==> src/rtl/bus_arbiter.sv <==
// Two-source, two-destination byte bus arbiter with valid/ready hold stage and transfer counter.
// Define BUS_ARB_RR_EN for round-robin contention; otherwise requester 1 has fixed priority.
module bus_arbiter (
    input  logic       clk,
    input  logic       rst,
    input  logic       req1,
    input  logic       req2,
    input  logic       dst1,
    input  logic       dst2,
    input  logic [7:0] data1,
    input  logic [7:0] data2,
    input  logic       rdy_z1,
    input  logic       rdy_z2,
    output logic       gnt1,
    output logic       gnt2,
    output logic [1:0] sel,
    output logic [7:0] z1,
    output logic [7:0] z2,
    output logic       vld_z1,
    output logic       vld_z2,
    output logic [7:0] xfer_cnt
);

    typedef enum logic {IDLE, BUSY} state_t;

    state_t     state_q, state_d;
    logic [7:0] hold_q, hold_d;
    logic       hdst_q, hdst_d;
    logic       hsrc_q, hsrc_d;
    logic [7:0] cnt_q, cnt_d;
`ifdef BUS_ARB_RR_EN
    // 1 = source 1 won last; resets to source 2 so requester 1 wins first.
    logic       last_q, last_d;
`endif

    logic rdy_sel;
    logic acc;
    logic pick1;
    logic win1;
    logic win2;

    always_comb begin
        rdy_sel = hdst_q ? rdy_z1 : rdy_z2;
        acc     = (state_q == IDLE) || ((state_q == BUSY) && rdy_sel);
`ifdef BUS_ARB_RR_EN
        pick1   = !last_q;
`else
        pick1   = 1'b1;
`endif
        win1    = req1 && (!req2 || pick1);
        win2    = req2 && !win1;
        gnt1    = !rst && acc && win1;
        gnt2    = !rst && acc && win2;

        state_d = state_q;
        hold_d  = hold_q;
        hdst_d  = hdst_q;
        hsrc_d  = hsrc_q;
        cnt_d   = cnt_q;
`ifdef BUS_ARB_RR_EN
        last_d  = last_q;
`endif

        if ((state_q == BUSY) && rdy_sel) begin
            cnt_d   = cnt_q + 8'd1;
            state_d = IDLE;
        end

        // A capture in the completion cycle overrides the return to IDLE.
        if (gnt1 || gnt2) begin
            hold_d  = gnt1 ? data1 : data2;
            hdst_d  = gnt1 ? dst1 : dst2;
            hsrc_d  = gnt1;
            state_d = BUSY;
`ifdef BUS_ARB_RR_EN
            last_d  = gnt1;
`endif
        end
    end

    always_ff @(posedge clk) begin
        if (rst) begin
            state_q <= IDLE;
            hold_q  <= 8'd0;
            hdst_q  <= 1'b0;
            hsrc_q  <= 1'b0;
            cnt_q   <= 8'd0;
`ifdef BUS_ARB_RR_EN
            last_q  <= 1'b0;
`endif
        end else begin
            state_q <= state_d;
            hold_q  <= hold_d;
            hdst_q  <= hdst_d;
            hsrc_q  <= hsrc_d;
            cnt_q   <= cnt_d;
`ifdef BUS_ARB_RR_EN
            last_q  <= last_d;
`endif
        end
    end

    // sel only changes on capture, so it naturally holds its last value in IDLE.
    assign sel      = {hdst_q, hsrc_q};
    assign vld_z1   = (state_q == BUSY) && hdst_q;
    assign vld_z2   = (state_q == BUSY) && !hdst_q;
    assign z1       = vld_z1 ? hold_q : 8'd0;
    assign z2       = vld_z2 ? hold_q : 8'd0;
    assign xfer_cnt = cnt_q;

endmodule

==> config.mk <==
export PLATFORM = asap7
export DESIGN_NAME = bus_arbiter
export DESIGN_NICKNAME = d
export VERILOG_FILES = /design/src/rtl/bus_arbiter.sv
export SDC_FILE = /design/constraint.sdc
export NUM_CORES = 1
export LEC_CHECK = 0
export ABC_AREA = 1
export BUFFER_PORTS_ARGS = -buffer_cell BUFx2_ASAP7_75t_R
export CORE_ASPECT_RATIO = 0.7
export CORE_UTILIZATION = 50
export CORNER = TC
export DETAILED_ROUTE_END_ITERATION = 16
export GPL_TIMING_DRIVEN = 0
export PLACE_DENSITY = 0.87
export SLEW_MARGIN = 20
export SYNTH_ARGS = -nofsm -noshare
export SYNTH_HDL_FRONTEND = slang
export SYNTH_SLANG_ARGS = --single-unit
==> constraint.sdc <==
# times in ps, capacitances in fF
create_clock -name clk -period 305 [get_ports clk]
set_input_delay 30.5 -clock clk [delete_from_list [all_inputs] [get_ports clk]]
set_output_delay 30.5 -clock clk [all_outputs]
set_load 0.5 [all_outputs]
==> impl_metrics.csv, run 1 <==
group,metric,value,unit
worst_setup_path,crit_chain,"BUFx6f > NOR2x2 > OAI21x1 > NAND3x1 > BUFx6f > NOR2x1 > BUFx2",
yosys,syn_area,18.9,um2
die,dieArea,66.8,um2
global_routing,track_usage,6.63,%
routing,vias,1493,
yosys,yosys_warnings,1,
layout,most-common-layout-cells,"BUFx2 (60), INVx1 (27), NAND2x1 (27)",
pwr,power_density,7180,nW/um2
hold_path,hp-class,"in2reg",
routing,drcViolationCount,0,
clocking,clkTransAtPathRegs,35,ps
worst_setup_path,crit_path_start_kind,"flip-flop",
yosys,synth_nets,192,
layout,final_core_util,70.8,%
yosys,synth_area_leaders,"DFFHQNx1 (29%), NAND2x1 (13%), AOI21x1 (8.6%)",
layout,fin_cells,272,
worst_setup_path,path_buf_inv,3,
timing,tns,0,ps
hold_path,hold_end,"xfer_cnt[7]",
worst_setup_path,reg2reg_depth,9,
placement,hpwl,290,um
worst_setup_path,rr_startpoint,"hdst_q",
timing,rsz0062_at_grt,"no",
pwr,seq_power_share,44.9,%
die,dieWidth,9.35,um
clocking,clk_latency,47,ps
timing,fin_ws,13.1,ps
yosys,synth_top_area_cell,"DFFHQNx1",
pwr,combinationalPowerShare,29.0,%
placement,dp_cells,256,
clocking,clockBufferDepth,2,
worst_setup_path,required,275,ps
timing,fmax,3430,MHz
routing,wirelength,361,um
pwr,p_sw,0.0529,mW
placement,place_congestion,0.517,
worst_setup_path,worstPathArrival,261,ps
global_routing,grt_pass1_wl,572,um
timing,slew_viol_final,0,
layout,drive_above_1_share,45.3,%
yosys,yosysTopAreaCellShare,29.3,%
global_routing,grt_max_degree,12,
hold_path,holdPathStages,3,
die,ios,54,
global_routing,m4_usage,2.94,%
routing,wl_m2,163,um
pwr,p_total,0.180,mW
clocking,cts_buffers,3,
worst_setup_path,critPathMaxFanout,3,
timing,skew,4.68,ps
yosys,synth_cells,168,
placement,portBuffers,52,
timing,max_slew_margin,80.4,%
die,initial_core_util,53.3,%
worst_setup_path,rrSetupSlack,32,ps
global_routing,m3_usage,10.6,%
run,max_cap_viol_count,0,
timing,worst_slew_pin_slew,62.8,ps
clocking,cts_tree,"built",
placement,post-place-ws,40.4,ps
pwr,vdd_drop_max,0.00267,V
yosys,synth.distinct_cells,22,
clocking,root_buffer,"BUFx2",
die,core-area,35.4,um2
routing,dr.pass1.iters,2,
worst_setup_path,r2r-end,"hold_q[0]",
clocking,h-tree-depth,1,
layout,area_growth,32.8,%
timing,holdWs,15.7,ps
timing,setup_viol_count_final,0,
global_routing,grtUsagem2,16.2,%
pwr,pwr-share-clk,26.1,%
yosys,ys_ff_latch,19,
timing,final-hold-violation-count,0,
global_routing,grt_pass1_vias,1377,
timing,fin_crit_sh,95.7,%
yosys,yosysSeqAreaShare,29.3,%
routing,wl_m3,141,um
routing,drt_iter0_markers,6,
outcome,status,"complete, no violations",
routing,ant_nets,0,
timing,period_needed,292,ps
worst_setup_path,crit_cells,7,
layout,nets,261,
clocking,clkSinkCount,19,
layout,antenna_cells,0,
routing,vias_per_cell,5.49,
die,die_h,7.14,um
pwr,internal-power,0.127,mW
routing,dr_wl_m4,30,um
pwr,power.leakage,23.8,nW
layout,design_area,25.1,um2
die,rows,18,
worst_setup_path,cp_common_cell,"BUFx6f",
yosys,synth.avg_cell_area,0.112,um2
global_routing,overflow,0,
layout,layout_commonest_cell,"BUFx2",
routing,wl_per_cell,1.33,um
placement,dpl-instance-area,23.7,um2
worst_setup_path,critPathTopFamily,"buffers and inverters",
global_routing,gr-max-usage-layer,"M2",
pwr,sw_frac_of_total,29.4,%
worst_setup_path,critical-path-slowest-cell,"DFFHQNx1",
worst_setup_path,path_class,"reg2out",
worst_setup_path,end_kind,"output port",
worst_setup_path,crit_path_max_incr_delay,69,ps
hold_path,hp-start,"rst",
-- power by group through the flow --
stage / logic, mW / registers [mW] / clock network [mW]
2_1_floorplan: 0.0361 / 0.0843 / 0
3_3_place_gp: 0.0478 / 0.0845 / 0
3_5_place_dp: 0.0480 / 0.0845 / 0
4_1_cts: 0.0491 / 0.0808 / 0.0479
5_1_grt: 0.0549 / 0.0810 / 0.0496
6_report: 0.0523 / 0.0808 / 0.0471
-- per-layer routing --
| layer | vias up | share of wire, % |
|---|---|---|
| M1 | 649 | - |
| M2 | 735 | 45 |
| M3 | 79 | 39 |
| M4 | 30 | 8.3 |
| M5 | 0 | 7.2 |
| M6 | 0 | 0 |
| M7 | - | 0 |
-- cell usage after synthesis --
cell / number
INVx1: 27
NAND2x1: 27
DFFHQNx1: 19
AOI21x1: 14
AND3x1: 11
OAI21x1: 11
AND2x2: 10
NOR2x1: 10
OR2x2: 9
AO21x1: 7
BUFx2: 4
BUFx6f: 3
INVx2: 3
NAND3x1: 3
INVx3: 2
NOR2x2: 2
AND4x1: 1
BUFx12f: 1
BUFx3: 1
NOR3x2: 1
OA211x2: 1
OA21x2: 1
-- worst max-delay path by stage --
stage          endpoint  slack, ps    start
2_1_floorplan    hdst_q         62  state_q
4_1_cts            gnt2          1   hdst_q
6_report           gnt2         13   hdst_q
3_3_place_gp       gnt1         41  state_q
3_5_place_dp       gnt1         40  state_q
5_1_grt            gnt2          4   hdst_q
-- worst reg2reg max path: stages (launching register included) --
cell	delay [ps]
DFFHQNx1	69
BUFx6f	26
NOR2x2	15
OAI21x1	20
NAND3x1	30
BUFx6f	27
BUFx3	27
OR2x2	24
NAND2x1	9
AOI21x1	12
-- cells by family (layout without fill, tap and decap cells) --
logic type | Yosys count | count (layout) | synth area share (%)
flip-flops | 19 | 19 | 29.3
buffers and inverters | 41 | 109 | 13.7
AND/OR/NAND/NOR | 74 | 74 | 37.2
AO/OA/AOI/OAI | 34 | 34 | 19.8
-- flip-flops by register name, summed over array words and instances (netlist names) --
signal    cells
xfer_cnt      8
hsrc_q        1
state_q       1
hdst_q        1
hold_q        8
-- area by class of cell --
| type | count | area [um2] |
|---|---|---|
| sequential | 19 | 5.55 |
| buffer | 8 | 0.875 |
| fill | 208 | 10.3 |
| tap | 36 | 1.05 |
| multi-input combinational | 108 | 10.8 |
| clock buffer | 4 | 0.423 |
| timing repair buffer | 65 | 4.91 |
| inverter | 32 | 1.50 |
-- what timing repair did --
action	CTS	global route
hold buffers	1	0
setup buffers	3	9
endpoints found under the hold margin	1	0
cloned	0	0
pin swaps	2	1
endpoints found under the setup margin	2	2
resized for setup	2	1
No activity file was read; power rests on OpenSTA's default activity.
==> run 2: changes to the inputs <==
Settings changed: ABC_AREA 1 to default, CORE_UTILIZATION 50 to 48.
==> run 2 against run 1 <==
Net effect:
- design area shrank 15%
- sequential share of layout area rose by 3.8 points
- critical path depth shrank 1
- critical path type unchanged
- critical endpoint is now gnt1
- largest power group unchanged
- highest routed layer unchanged
==> impl_metrics.csv, run 2 <==
group,metric,value,unit
yosys,synth_nets,156,
pwr,p_total,0.171,mW
yosys,synthArstFlopShare,0,%
worst_setup_path,crit_path_start_kind,"flip-flop",
die,rows,17,
worst_setup_path,path_class,"reg2out",
yosys,synth_top_area_cell,"DFFHQNx1",
yosys,yosys.area_share.simple,29.4,%
timing,setup_viol_count_final,0,
yosys,synth-main-ff-cell,"DFFHQNx1",
timing,fin_crit_sh,96.4,%
clocking,clkSinkCount,19,
yosys,ys_ff_latch,19,
routing,dr.pass1.iters,2,
yosys,synth.distinct_cells,26,
routing,wl_per_cell,1.60,um
worst_setup_path,end_kind,"output port",
clocking,clockBufferDepth,2,
run,max_cap_viol_count,0,
layout,final_core_util,67.9,%
layout,antenna_cells,0,
pwr,vdd_drop_max,0.00221,V
clocking,root_buffer,"BUFx2",
timing,fmax,3400,MHz
routing,drt_iter0_markers,26,
worst_setup_path,worstPathArrival,264,ps
clocking,clk_latency,46,ps
placement,hpwl,289,um
pwr,power_density,7990,nW/um2
layout,area_growth,32.8,%
worst_setup_path,crit_chain,"AND2x4 > AO211x2 > NAND3x2 > INVx3 > BUFx6f > BUFx2",
global_routing,m4_usage,2.52,%
timing,tns,0,ps
die,initial_core_util,51.1,%
timing,final-hold-violation-count,0,
placement,place_congestion,0.476,
timing,slew_viol_final,0,
layout,nets,214,
yosys,yosysTopAreaCellShare,34.4,%
yosys,syn_area,16.1,um2
global_routing,grtUsagem2,14.5,%
yosys,synth_cells,132,
hold_path,hp-class,"in2reg",
die,dieArea,61.1,um2
clocking,clkTransAtPathRegs,34,ps
yosys,synth_adder_area_share,0,%
die,dieWidth,8.92,um
outcome,status,"complete, no violations",
timing,worst_slew_pin_slew,79.2,ps
die,ios,54,
clocking,post-cts-setup-buffers,0,
clocking,cts_buffers,3,
placement,post-place-ws,45.3,ps
global_routing,m3_usage,14.7,%
clocking,cts_tree,"built",
worst_setup_path,required,275,ps
die,core-area,31.5,um2
clocking,cts_resized,0,
routing,vias,1390,
placement,portBuffers,52,
worst_setup_path,path_buf_inv,3,
yosys,synth.avg_cell_area,0.122,um2
global_routing,gr-max-usage-layer,"M3",
routing,vias_per_cell,6.23,
layout,most-common-layout-cells,"BUFx2 (64), INVx1 (21), AND3x1 (21)",
worst_setup_path,critPathTopFamily,"flip-flops",
yosys,yosys_warnings,1,
yosys,yosysSeqAreaShare,34.4,%
worst_setup_path,critPathMaxFanout,10,
global_routing,grt_max_degree,12,
worst_setup_path,critical-path-slowest-cell,"DFFHQNx1",
yosys,synth_xor_area_share,2.99,%
timing,skew,3.99,ps
layout,drive_above_1_share,48.1,%
routing,wirelength,356,um
timing,max_slew_margin,75.3,%
timing,period_needed,294,ps
timing,rsz0062_at_grt,"no",
global_routing,track_usage,7.33,%
yosys,synth_comb_area_leader,"simple AND/OR/NAND/NOR gates",
routing,ant_nets,0,
worst_setup_path,crit_path_max_incr_delay,68,ps
global_routing,grt_pass1_vias,1375,
timing,fin_ws,10.9,ps
global_routing,overflow,0,
routing,drcViolationCount,0,
global_routing,grt_pass1_wl,578,um
layout,layout_commonest_cell,"BUFx2",
yosys,netlist_top_cells_count,"AND3x1 (21), INVx1 (21), DFFHQNx1 (19), NOR2x1 (11)",
clocking,h-tree-depth,1,
yosys,synth_area_leaders,"DFFHQNx1 (34%), AND3x1 (11%), AO221x1 (7.2%)",
pwr,power.leakage,19.2,nW
die,die_h,6.85,um
yosys,synth_compound_area_share,21.4,%
==> run 2: cell types whose count changed after synthesis, moves of 7 or more <==
cell     delta
AND3x1     +10
AO221x1     +8
AOI21x1    -12
NAND2x1    -23
OA211x2     +7
OAI21x1     -7
OR2x2       -7
==> run 2: path summary, 6_finish.rpt <==
| path | start | end | slack (ps) | depth (start not counted) |
|---|---|---|---|---|
| max | hdst_q | gnt1 | 11 | 6 |
| min | rst | state_q | 6 | 3 |
| max reg2reg | hdst_q | hold_q[3] | 41 | 7 |
| min reg2reg | xfer_cnt[6] | xfer_cnt[6] | 68 | 2 |
==> run 2: logic make-up after synthesis <==
| family | count (synthesis) |
|---|---|
| flops | 19 |
| xor+xnor | 3 |
| compound gates | 27 |
| simple gates | 50 |
| buf+inv | 33 |
==> run 2: power by group <==
part | internal (mW) | leakage (nW) | switching [mW] | total (mW)
Sequential | 0.0786 | 4.24 | 0.00355 | 0.0822
Combinational | 0.0218 | 14.4 | 0.0194 | 0.0412
Clock | 0.0239 | 0.512 | 0.0235 | 0.0473
Total | 0.124 | 19.2 | 0.0464 | 0.171
==> run 2: layout make-up <==
type	instances	area, um2
Multi-Input combinational cell	80	8.66
Buffer	10	0.846
Tap cell	34	0.991
Sequential cell	19	5.54
Clock buffer	4	0.423
Fill cell	186	10.1
Inverter	23	1.05
Timing Repair Buffer	53	3.86
==> run 2: what timing repair did <==
item                       in CTS  in global routing
hold buffers                    1                  0
setup endpoints to repair       0                  0
hold endpoints to repair        1                  0
==> run 2: metal layers <==
layer	part of all wire, %	wire length [um]	vias up
M1	-	-	564
M3	46	163	85
M7	0	0	-
M4	10	36	35
M6	0	0	0
M5	8.4	30	0
M2	35	124	706
==> run 2: tightest hold or removal path, cell delays in order <==
cell     delay [ps]
BUFx2            13
BUFx2            19
AOI21x1           8
==> run 2: stage by stage <==
stage | instances | hold slack, ps | cell area (um2)
finish | 223 | 5.83 | 21.4
global route | 223 | 6.36 | 21.4
CTS | 223 | 5.28 | 21.4
detailed placement | 218 | 46.8 | 20.9
global placement | 218 | 46.1 | 20.9
floorplan | 132 | 25.2 | 16.1
